--- src/rtl/simon_round_ctrl.sv ---
// Simon 32/64 round datapath and sequencer driving an external key-schedule stage.
// One round per clock: done follows the start edge by 32 (encrypt) or 60 (decrypt) edges; start is ignored while busy.
module simon_round_ctrl #(
    parameter int ROUNDS    = 32,
    parameter int KEY_WORDS = 4
) (
    input  logic        clk,
    input  logic        rst,
    input  logic        start,
    input  logic        mode,
    input  logic [31:0] din,
    output logic [31:0] dout,
    output logic        busy,
    output logic        done,
    output logic        key_load,
    output logic [5:0]  round_ctr,
    output logic        dir,
    input  logic [15:0] subkey
);

    localparam logic [5:0] LAST_IDX  = 6'(ROUNDS - 1);
    localparam logic [5:0] PREP_LAST = 6'(ROUNDS - KEY_WORDS - 1);

    typedef enum logic [1:0] {S_IDLE, S_PREP, S_RUN} state_t;

    state_t      r_state;
    state_t      w_state_nxt;
    logic [15:0] r_x;
    logic [15:0] r_y;
    logic        r_mode_q;
    logic [31:0] r_dout;
    logic        r_done;
    logic [5:0]  r_ctr;
    logic        r_dir;
    logic [15:0] w_x_nxt;
    logic [15:0] w_y_nxt;
    logic        w_last;

    function automatic logic [15:0] simon_f(input logic [15:0] a);
        return ({a[14:0], a[15]} & {a[7:0], a[15:8]}) ^ {a[13:0], a[15:14]};
    endfunction

    // Decrypt runs the inverse round so the same x/y registers hold the block in both modes.
    always_comb begin
        w_x_nxt = r_x;
        w_y_nxt = r_y;
        if (r_mode_q) begin
            w_y_nxt = r_x ^ simon_f(r_y) ^ subkey;
            w_x_nxt = r_y;
        end else begin
            w_x_nxt = r_y ^ simon_f(r_x) ^ subkey;
            w_y_nxt = r_x;
        end
    end

    assign w_last = r_mode_q ? (r_ctr == 6'd0) : (r_ctr == LAST_IDX);

    always_ff @(posedge clk) begin
        if (rst) r_state <= S_IDLE;
        else     r_state <= w_state_nxt;
    end

    always_comb begin
        w_state_nxt = r_state;
        case (r_state)
            S_IDLE:  if (start) w_state_nxt = mode ? S_PREP : S_RUN;
            S_PREP:  if (r_ctr == PREP_LAST) w_state_nxt = S_RUN;
            S_RUN:   if (w_last) w_state_nxt = S_IDLE;
            default: w_state_nxt = S_IDLE;
        endcase
    end

    always_comb begin
        busy     = (r_state == S_PREP) || (r_state == S_RUN);
        key_load = rst || (r_state == S_IDLE);
    end

    // PREP walks the schedule forward to K28..K31 so decrypt can consume keys in reverse with no gap.
    always_ff @(posedge clk) begin
        if (rst) begin
            r_x      <= '0;
            r_y      <= '0;
            r_mode_q <= 1'b0;
            r_dout   <= '0;
            r_done   <= 1'b0;
            r_ctr    <= '0;
            r_dir    <= 1'b0;
        end else begin
            r_done <= 1'b0;
            case (r_state)
                S_IDLE: begin
                    r_ctr <= '0;
                    r_dir <= 1'b0;
                    if (start) begin
                        r_x      <= din[31:16];
                        r_y      <= din[15:0];
                        r_mode_q <= mode;
                    end
                end
                S_PREP: begin
                    if (r_ctr == PREP_LAST) begin
                        r_ctr <= LAST_IDX;
                        r_dir <= 1'b1;
                    end else begin
                        r_ctr <= r_ctr + 6'd1;
                    end
                end
                S_RUN: begin
                    r_x <= w_x_nxt;
                    r_y <= w_y_nxt;
                    if (w_last) begin
                        r_dout <= {w_x_nxt, w_y_nxt};
                        r_done <= 1'b1;
                        r_ctr  <= '0;
                        r_dir  <= 1'b0;
                    end else if (r_mode_q) begin
                        r_ctr <= r_ctr - 6'd1;
                    end else begin
                        r_ctr <= r_ctr + 6'd1;
                    end
                end
                default: begin
                    r_ctr <= '0;
                    r_dir <= 1'b0;
                end
            endcase
        end
    end

    assign dout      = r_dout;
    assign done      = r_done;
    assign round_ctr = r_ctr;
    assign dir       = r_dir;

endmodule

--- config.mk ---
export PLATFORM = asap7
export DESIGN_NAME = simon_round_ctrl
export DESIGN_NICKNAME = d
export VERILOG_FILES = /design/src/rtl/simon_round_ctrl.sv
export SDC_FILE = /design/constraint.sdc
export NUM_CORES = 1
export LEC_CHECK = 0
export BUFFER_PORTS_ARGS = -buffer_cell BUFx4_ASAP7_75t_R
export CELL_PAD_IN_SITES_DETAIL_PLACEMENT = 0
export CELL_PAD_IN_SITES_GLOBAL_PLACEMENT = 2
export CORE_MARGIN = 1.5
export CORE_UTILIZATION = 41
export CORNER = BC
export DETAILED_ROUTE_END_ITERATION = 12
export HOLD_SLACK_MARGIN = 3.0
export PLACE_DENSITY_LB_ADDON = 0.1
export REMOVE_ABC_BUFFERS = 1
export SLEW_MARGIN = 20
export SYNTH_ARGS = -nofsm -noshare
export SYNTH_HDL_FRONTEND = slang
export SYNTH_SLANG_ARGS = --single-unit
--- constraint.sdc ---
# times in ps, capacitances in fF
create_clock -name clk -period 320 [get_ports clk]
set_input_delay 48 -clock clk [delete_from_list [all_inputs] [get_ports clk]]
set_output_delay 48 -clock clk [all_outputs]
set_load 0.5 [all_outputs]
==> results of run 1 <==
## sequential cells by signal, indices dropped and copies added, names as in the netlist
signal and cells:
r_x 16, dir 1, dout 32, r_mode_q 1
r_y 16, r_state 2, round_ctr 6, done 1
## through the flow
stage          instance area [sq um]  setup slack, ps  utilization  setup TNS, ps
2_1_floorplan                   77.1            -57.6            -          -2430
3_3_place_gp                    90.1             92.9        0.464              0
3_5_place_dp                    90.1             89.0        0.464              0
4_1_cts                         91.9             52.7        0.474              0
5_1_grt                         91.9             45.7        0.474              0
6_report                        91.9             63.2        0.474              0
## area by class of cell
cell class	instances	share of cell area
tap	102	0.0324
clock buffer	13	0.0186
inverter	78	0.0382
multi-input combinational	402	0.562
clock inverter	2	0.00190
timing repair buffer	98	0.109
sequential	75	0.238
## synthesized netlist by cell type (all sizes together), types with 8 or more instances
master,n,area (sq um)
XNOR2,85,13.6
AO21,23,2.01
BUF,55,4.81
AO22,64,8.84
OR4,19,1.95
AND2,8,0.758
NOR2,53,4.69
XOR2,17,2.73
INV,78,3.51
NAND2,22,1.98
OA221,32,7.46
DFFHQN,75,21.9
OR3,49,4.33
## power breakdown
group | switching (uW) | internal (uW) | total, uW
logic | 190 | 263 | 453
clock network | 137 | 135 | 273
registers | 50.3 | 392 | 442
total | 377 | 791 | 1170
## logic make-up after synthesis
group / after synthesis / share of synthesized area
AO/OA/AOI/OAI: 136 / 0.249
XOR/XNOR: 102 / 0.200
buffers and inverters: 133 / 0.102
flip-flops: 75 / 0.267
AND/OR/NAND/NOR: 164 / 0.183
## per-layer routing
layer / track usage / part of all wire
M6: 0 / 0
M7: 0 / 0
M2: 0.178 / 0.44
M4: 0.0237 / 0.063
M3: 0.148 / 0.47
M5: 0.0206 / 0.027
## cell usage in the layout, fill, tap and decap left out, types with 3 or more instances in the layout
cell type,n
BUFx4,102
XNOR2x2,85
DFFHQNx1,74
INVx1,73
NOR2x1,52
OR3x1,48
AO22x1,34
OA221x2,32
AO22x2,30
AO21x1,23
NAND2x1,21
OR4x1,18
XOR2x2,17
AND3x1,7
AND2x2,7
OA211x2,7
BUFx3,4
INVx2,3
INVx3,3
OA21x2,3
BUFx4f,3
## worst paths after layout
path	startpoint	end	slack [ps]	cells past startpoint
max	r_state[0]	busy	63	4
min	rst	round_ctr[5]	13	2
max reg2reg	r_state[0]	r_x[8]	73	6
min reg2reg	dout[3]	dout[3]	45	2
## worst max-delay path, stage by stage (launching register included)
cell,delay [ps]
DFFHQNx1,66
INVx3,36
NAND2x1,24
NAND2x1,11
BUFx4,21
==> summary.md, run 1 <==
Status
• outcome: completed

Layout
• Sequential cell area: 21.9 sq um
• ratio of cells with drive above 1 in the final layout: 0.460
• final net count: 716
• Area Overhead vs Synth: 12.3%
• non-filler instance count after layout: 770
• multi-input gate area in the final layout: 51.7 sq um
• fill cell instance count of the final layout: 975
• diode count: 0

Flow run
• number of max-capacitance violations reported: 0

Synth
• share of synthesized area occupied by flip-flops and latches: 0.267
• most instantiated flip-flop cell in the synthesis netlist: DFFHQNx1
• Gate Count Post-Synth: 610
• synth unique cells: 36
• count of state elements after synthesis: 75
• Yosys Warn Count: 1
• average instance area after synthesis: 0.134 sq um
• Mapped Area: 81.9 sq um
• Async S/R FF share, synth: 0

Floorplanning
• full die area: 294 sq um
• starting density of the core: 0.422
• number of cell rows: 51
• Vert. Die Dim: 17.1 microns
• width of the die: 17.1 microns
• number of top-level pins: 94
• area of the core: 194 sq um

Place
• global placement routability congestion: 0.544
• Cells after DPL: 755
• placed wire-length estimate after detailed placement: 1290 microns
• number of port buffers: 93

STA
• share of the cycle needed by the critical path after routing: 0.803
• Worst Tran Pin Value: 114 ps
• Slew headroom: 0.643
• Max Freq: 3890 MHz
• number of hold violations in the final report: 0
• unrepaired setup endpoints after global routing: false
• final worst path period need: 257 ps
• setup-violating endpoint count in the final report: 0
• max-slew violation count: 0
• final worst clock skew: 3.43 ps
• final hold slack: 13.1 ps

Setup path
• category of the critical setup timing path: flop to output port
• startpoint class of the critical path: flop
• Critical Path AT: 209 ps
• CP endpoint kind: output port
• Worst Path Max Fanout: 39
• data required time of the critical path: 272 ps

Global route
• number of global-route vias before repair: 5341
• total global routing track utilization: 0.0761
• first-pass GRT wire length: 2880 microns
• largest net degree at the start of global routing: 70
• global-route congestion overflow total: 0

Detailed routing
• routed wire length on M4: 117 microns
• # DRC: 0
• M3 wire length: 876 microns
• number of DRC markers after the initial detailed-route iteration: 115
• via count of the routed design: 5615
• number of nets still failing antenna checks after routing: 0
• TritonRoute pass-1 iters: 4
• routed wirelength normalized by instance count: 2.42 microns
• DRT M2 WL: 815 microns
• total detailed-routing wirelength: 1860 microns
• via density per instance: 7.29

Hold path
• kind of path behind the tightest hold check: primary input to flop

Clock tree
• latest clock arrival within the worst-skew pair: 49 ps
• post-cts gate resize count: 0
• post-CTS setup buffer count: 0
• Max H-tree Level: 3
• clock transition time at the flip-flop clock pins of the worst setup and hold paths: 18 ps
• number of buffers on the longest clock path: 2
• Post-CTS Hold Buffers: 0
• TritonCTS Sinks: 75
• Root Driver: BUFx4
• TritonCTS clock tree: done
• cts bufs inserted: 9

Power and ir drop
• P per Cell Area: 12700 nW/um^2
• peak supply drop: 3.63 mV
• Total Power: 1170 uW
• LEAKAGE: 0.0604 uW

Note: power is estimated with default switching activity, not from simulation.
==> inputs of run 2 (changes only) <==
ABC_AREA = 1   (was not set)
CORE_UTILIZATION = 35   (was 41)
clock period = 210 ps   (was 320 ps; I/O delays follow)
==> run 2 against run 1 <==
- clock power up 38%
- wire length grew 34%
- die area increased by 41%
- first-iteration DRC count down 31%
- critical path depth increased by 4
- register-to-register slack got worse by 68 ps
- clock-buffer cell count fell by 3
==> summary.md, run 2 <==
STA
• max-slew violation count: 0, unchanged
• Slew headroom: 0.741, +0.0986
• unrepaired setup endpoints after global routing: false
• setup-violating endpoint count in the final report: 0, unchanged
• Max Freq: 4860 MHz
• share of the cycle needed by the critical path after routing: 0.979
• final hold slack: 7.99 ps, -5.15 ps
• least setup slack across all paths after layout: 4.44 ps, -58.7 ps
• final worst path period need: 206 ps
• final worst clock skew: 3.81 ps, +0.374 ps
• Worst Tran Pin Value: 82.7 ps, -31.6 ps
• number of hold violations in the final report: 0, unchanged

Synth
• synthesized-area fraction occupied by xor and xnor cells: 0.103, -0.0963
• cell types with the largest area share after synthesis: DFFHQNx1 21%, OAI21x1 15%, NOR2x2 8.7%
• share of synthesized area occupied by flip-flops and latches: 0.207, -0.0596
• post-synthesis compound-gate area fraction: 0.275, +0.0264
• area share of fa/ha/maj cells after synthesis: 0, unchanged
• dominant cell by count in the synthesized netlist: OAI21x1
• Async S/R FF share, synth: 0, unchanged
• Mapped Area: 105 sq um, +29%
• Yosys Warn Count: 1, unchanged
• average instance area after synthesis: 0.120 sq um, -10%
• most instantiated flip-flop cell in the synthesis netlist: DFFHQNx1
• combinational family with the most area after synthesis: simple AND/OR/NAND/NOR gates
• proportion of netlist area held by the largest area contributor: 0.207, -0.0596
• synth unique cells: 29, -19%
• commonest cells in the synthesized netlist: 133 x OAI21x1, 115 x INVx1, 104 x NAND2x1
• share of synthesized cell area in and, or, nand and nor gates: 0.304, +0.121
• Gate Count Post-Synth: 876, +44%
• cell type contributing the most total cell area after synthesis: DFFHQNx1
• count of state elements after synthesis: 75, unchanged

Power and ir drop
• peak supply drop: 4.46 mV, +23%
• P per Cell Area: 16400 nW/um^2, +29%
• LEAKAGE: 0.0796 uW, +32%

Layout
• most frequent standard cell in the layout excluding fill and tap cells: OAI21x1
• commonest cells after routing, fill and taps aside: 133 x OAI21x1, 114 x INVx1, 104 x NAND2x1, 102 x BUFx4, 77 x NOR2x1
• final net count: 1003, +40%
• Area Overhead vs Synth: 12.5%
• flip-flop count of the largest register after layout: 32, unchanged
• fill cell instance count of the final layout: 1512, +55%
• diode count: 0, unchanged
• ratio of cells with drive above 1 in the final layout: 0.349, -0.110

Detailed routing
• number of DRC markers after the initial detailed-route iteration: 79, -31%
• routed wire length on M4: 135 microns, +15%
• TritonRoute pass-1 iters: 2, -2
• DRT M2 WL: 1120 microns, +37%
• routed wirelength normalized by instance count: 2.30 microns, -4.7%
• via density per instance: 6.71, -8.1%
• # DRC: 0, unchanged
• total detailed-routing wirelength: 2490 microns, +34%
• M3 wire length: 1170 microns, +34%
• via count of the routed design: 7255, +29%
• number of nets still failing antenna checks after routing: 0, unchanged

Floorplanning
• width of the die: 20.4 microns, +19%
• Vert. Die Dim: 20.4 microns, +19%
• number of cell rows: 63, +24%
• number of top-level pins: 94, unchanged
• full die area: 414 sq um, +41%
• starting density of the core: 0.358, -0.0644
• area of the core: 295 sq um, +52%

Global route
• number of global-route vias before repair: 7057, +32%
• largest net degree at the start of global routing: 33, -53%
• first-pass GRT wire length: 3840 microns, +33%
• total global routing track utilization: 0.0750, -0.00118
• global-route congestion overflow total: 0, unchanged

Place
• number of port buffers: 93, unchanged
• global placement routability congestion: 0.520, -4.3%
• placement-stage worst setup slack: 0.626 ps, -88.4 ps
• placed wire-length estimate after detailed placement: 1950 microns, +51%

Clock tree
• Root Driver: BUFx4
• cts bufs inserted: 9, unchanged
• number of buffers on the longest clock path: 2, unchanged
• Max H-tree Level: 3, unchanged
• TritonCTS clock tree: done
• clock transition time at the flip-flop clock pins of the worst setup and hold paths: 21 ps, +3 ps
• TritonCTS Sinks: 75, unchanged
• latest clock arrival within the worst-skew pair: 51 ps, +2 ps

Status
• outcome: completed

Setup path
• Critical Path AT: 255 ps, +46 ps
• Worst Setup SP: round_ctr[1]
• CP endpoint kind: flop
• startpoint class of the critical path: flop
• Worst Path Max Fanout: 17, -56%
• category of the critical setup timing path: flop to flop
• data required time of the critical path: 259 ps, -13 ps
• startpoint of the worst register-to-register path: round_ctr[1]

Flow run
• number of max-capacitance violations reported: 0, unchanged

Hold path
• startpoint of the most critical hold path: start
• kind of path behind the tightest hold check: primary input to flop

run 2: changes by cell type after synthesis, sizes merged, moves of 13 or more:
cell   before  now
OAI21       2  133
NAND2      22  109
NOR2       53  140
AOI21       1   73
AO22       64    0
XNOR2      85   32
OR3        49    0
INV        78  119
NAND3       0   32
OA21        3   35
OA221      32    0
OR4        19    0
XOR2       17   36
BUF        55   68
run 2: power by group:
part	total [uW]	switching, uW	internal (uW)
sequential	691	91.5	600
combinational	878	510	368
clock	377	226	151
run 2: routing by layer:
layer | up-vias | track usage | part of all wire
M1 | 2887 | - | -
M7 | - | 0 | 0
M6 | 0 | 0 | 0
M2 | 4027 | 0.182 | 0.45
M3 | 274 | 0.147 | 0.47
M4 | 67 | 0.0190 | 0.054
M5 | 0 | 0.0168 | 0.027
run 2: per-stage QoR:
| step | TNS [ps] | utilization | instance area [sq um] | cells | total power (uW) |
|---|---|---|---|---|---|
| 6_report | 0 | 0.402 | 119 | 1082 | 1950 |
| 3_5_place_dp | 0 | 0.393 | 116 | 1059 | 1590 |
| 2_1_floorplan | -17189 | - | 99.2 | 808 | 1430 |
| 5_1_grt | 0 | 0.402 | 119 | 1082 | 2020 |
| 4_1_cts | 0 | 0.399 | 118 | 1078 | 1960 |
| 3_3_place_gp | 0 | 0.393 | 116 | 1059 | 1580 |
run 2: cell type report:
type | count | area (sq um) | share of cell area
tap | 126 | 3.67 | 0.0310
clock inverter | 6 | 0.467 | 0.00393
clock buffer | 10 | 1.15 | 0.00971
sequential | 75 | 21.9 | 0.185
timing repair buffer | 132 | 14.0 | 0.118
inverter | 119 | 5.42 | 0.0457
multi-input combinational | 614 | 72.0 | 0.607
run 2: cell families (layout without fill, tap and decap cells):
logic type / after synthesis / in the layout
DFF: 75 / 75
and+or+nand+nor: 291 / 291
buffers and inverters: 187 / 267
xor gates and xnor gates: 68 / 68
AOI/OAI and AO/OA: 255 / 255
run 2: path summary, 6_finish.rpt:
| check | end | depth (start not counted) | slack [ps] |
|---|---|---|---|
| worst max register to register | dout[2] | 8 | 4 |
| worst min-delay path | r_mode_q | 3 | 8 |
| worst max-delay path | dout[2] | 8 | 4 |
| worst min register to register | dir | 3 | 45 |
run 2: timing repair:
item	in CTS	in global routing
setup buffers	3	4
hold buffers	0	0
setup endpoints to repair	1	28
pin swaps	1	2
gates resized for setup	0	7
run 2: worst max-delay path: stages (launching register included):
cell	delay (ps)
DFFHQNx2	53
NAND2x2	18
NOR2x2	13
NAND2x2	12
NOR2x2	10
OA21x2	31
BUFx6f	22
OAI21x1	20
NOR2x2	8
==> inputs of run 3 (changes only) <==
ABC_AREA = not set   (was 1)
==> run 3 against run 2 <==
- final cell count is 25% lower
- sequential power decreased by 6.1%
- critical path depth is 4 lower
- sequential cell count is the same
- wire length shrank 19%
- cell area fell by 20%
- via count is 20% lower
- first-iteration DRC count is 37% lower
- clock skew shrank 0.22 ps
- maximum frequency is 2.8% higher
- global-route usage decreased by 0.31 points
- die area down 19%
==> summary.md, run 3 (synthesis gave the netlist of run 1 again) <==
Layout
• diode count: 0, unchanged
• flip-flop count of the largest register after layout: 32, unchanged
• ratio of cells with drive above 1 in the final layout: 0.486, +0.137
• commonest cells after routing, fill and taps aside: 102 x BUFx4, 85 x XNOR2x2, 73 x INVx1, 73 x DFFHQNx1, 52 x NOR2x1
• final net count: 750, -25%
• most frequent standard cell in the layout excluding fill and tap cells: BUFx4
• Area Overhead vs Synth: 16.6%

Hold path
• hold path cells: 3, unchanged
• terminating pin of the worst hold path: round_ctr[5]
• startpoint of the most critical hold path: rst
• kind of path behind the tightest hold check: primary input to flop

Place
• placed wire-length estimate after detailed placement: 1470 microns, -25%
• number of port buffers: 93, unchanged
• placement-stage worst setup slack: 16.7 ps, +16.1 ps
• global placement routability congestion: 0.540, +3.7%

STA
• accumulated negative setup slack: 0 ps, unchanged
• Worst Tran Pin Value: 89.5 ps, +6.80 ps
• number of hold violations in the final report: 0, unchanged
• final worst path period need: 200 ps, -5.64 ps
• Max Freq: 5000 MHz, +2.8%
• setup-violating endpoint count in the final report: 0, unchanged
• Slew headroom: 0.720, -0.0212
• unrepaired setup endpoints after global routing: false
• max-slew violation count: 0, unchanged
• share of the cycle needed by the critical path after routing: 0.952, -0.0269
• final worst clock skew: 3.58 ps, -0.220 ps
• least setup slack across all paths after layout: 10.1 ps, +5.64 ps

Setup path
• destination of the worst register-to-register timing path: dout[26]
• Critical Path AT: 168 ps, -86 ps
• slowest cell on the critical path: DFFHQNx1
• R2R depth: 5, -3
• startpoint class of the critical path: flop
• cells along the critical path: BUFx4f, NAND2x1, NAND2x1, BUFx4
• Worst Path Max Fanout: 19, +2
• CP endpoint kind: output port
• highest cell delay on the worst timing path: 47 ps, -7 ps
• Most common cell on crit path: NAND2x1
• worst-case register-to-register setup slack: 18 ps, +13 ps
• category of the critical setup timing path: flop to output port
• data required time of the critical path: 179 ps, -81 ps
• startpoint of the worst register-to-register path: round_ctr[2]

Power and ir drop
• Pint: 1240 uW, +11%
• fraction of power consumed by combinational cells: 0.417, -0.034
• P per Cell Area: 19000 nW/um^2, +16%
• sequential power share: 0.358, +0.003
• peak supply drop: 5.80 mV, +30%
• net switching component of the power: 574 uW, -31%
• sw frac: 0.316, -0.109
• Clock power frac: 0.225, +0.031
• LEAKAGE: 0.0646 uW, -19%

Floorplanning
• full die area: 335 sq um, -19%
• Vert. Die Dim: 18.3 microns, -10%
• starting density of the core: 0.354, -0.00313
• number of cell rows: 56, -11%
• width of the die: 18.3 microns, -10%
• area of the core: 231 sq um, -22%
• number of top-level pins: 94, unchanged

Global route
• global-route congestion overflow total: 0, unchanged
• number of global-route vias before repair: 5501, -22%
• first-pass GRT wire length: 3040 microns, -21%
• largest net degree at the start of global routing: 49, +48%
• total global routing track utilization: 0.0719, -0.00308

Clock tree
• latest clock arrival within the worst-skew pair: 48 ps, -2 ps
• Root Driver: BUFx4
• Max H-tree Level: 3, unchanged
• TritonCTS clock tree: done
• clock transition time at the flip-flop clock pins of the worst setup and hold paths: 20 ps, -2 ps
• cts bufs inserted: 9, unchanged
• TritonCTS Sinks: 75, unchanged
• number of buffers on the longest clock path: 2, unchanged

Flow run
• number of max-capacitance violations reported: 0, unchanged

Detailed routing
• number of nets still failing antenna checks after routing: 0, unchanged
• via density per instance: 7.13, +6.3%
• via count of the routed design: 5793, -20%
• # DRC: 0, unchanged
• routed wirelength normalized by instance count: 2.48 microns, +7.8%
• TritonRoute pass-1 iters: 2, unchanged
• number of DRC markers after the initial detailed-route iteration: 50, -37%
• total detailed-routing wirelength: 2020 microns, -19%

Status
• outcome: completed

run 3: changes by cell type in the layout (fill, tap and decap cells not counted), moves of 48 or more:
cell	before	now
AOI21x1	73	1
NAND2x1	104	21
NOR2x2	63	1
OAI21x1	133	2
OR3x1	0	48
XNOR2x2	32	85
run 3: critical path, delay by kind of cell, from the launching register on:
family        cells  cell delay, ps
buf+inv           2              45
flops             1              46
simple gates      2              27
run 3: final cells by class:
cell class	instances	area, sq um
Fill cell	1154	136
Clock buffer	13	1.74
Multi-Input combinational cell	402	51.7
Inverter	78	3.51
Timing Repair Buffer	132	13.3
Sequential cell	75	21.9
Clock inverter	1	0.0729
Tap cell	112	3.27
run 3: worst max path at each step:
stage | start | to | slack (ps) | cells past startpoint
floorplan | r_state[1] | round_ctr[4] | -168 | 5
global placement | round_ctr[0] | dout[8] | 16 | 5
detailed placement | round_ctr[2] | dout[23] | 17 | 5
CTS | r_state[1] | busy | 2 | 4
global route | r_state[1] | busy | 2 | 4
finish | r_state[1] | busy | 10 | 4
run 3: through the flow:
step	cells	total power [uW]	hold WS, ps	util	cell area [sq um]
after floorplan	555	1270	26.2	-	77.1
after global placement	797	1430	45.3	0.404	93.4
after detailed placement	797	1430	44.8	0.404	93.4
after CTS	812	1830	5.88	0.413	95.3
after global routing	813	1880	4.18	0.413	95.5
final	813	1820	7.09	0.413	95.5
run 3: metal layers:
metal  wire length (microns)  up-vias  global-route usage  part of all wire
M4                       132       48              0.0263             0.065
M5                        49        0              0.0159             0.024
M6                         0        0                   0                 0
M1                         -     2257                   -                 -
M2                       899     3235               0.169              0.45
M7                         0        -                   0                 0
M3                       939      253               0.139              0.46
run 3: what timing repair did:
action | 4_1_cts | 5_1_grt
gates resized for setup | 0 | 2
endpoints found under the hold margin | 1 | 0
setup buffers | 0 | 1
setup endpoints to repair | 0 | 1
hold buffers | 1 | 0
run 3: power by group through the flow:
stage | Clock, uW | Sequential, uW | Combinational (uW)
after global placement | 0 | 671 | 756
after CTS | 420 | 650 | 761
final | 409 | 649 | 757
after global routing | 435 | 652 | 789
after detailed placement | 0 | 671 | 757
after floorplan | 0 | 708 | 561
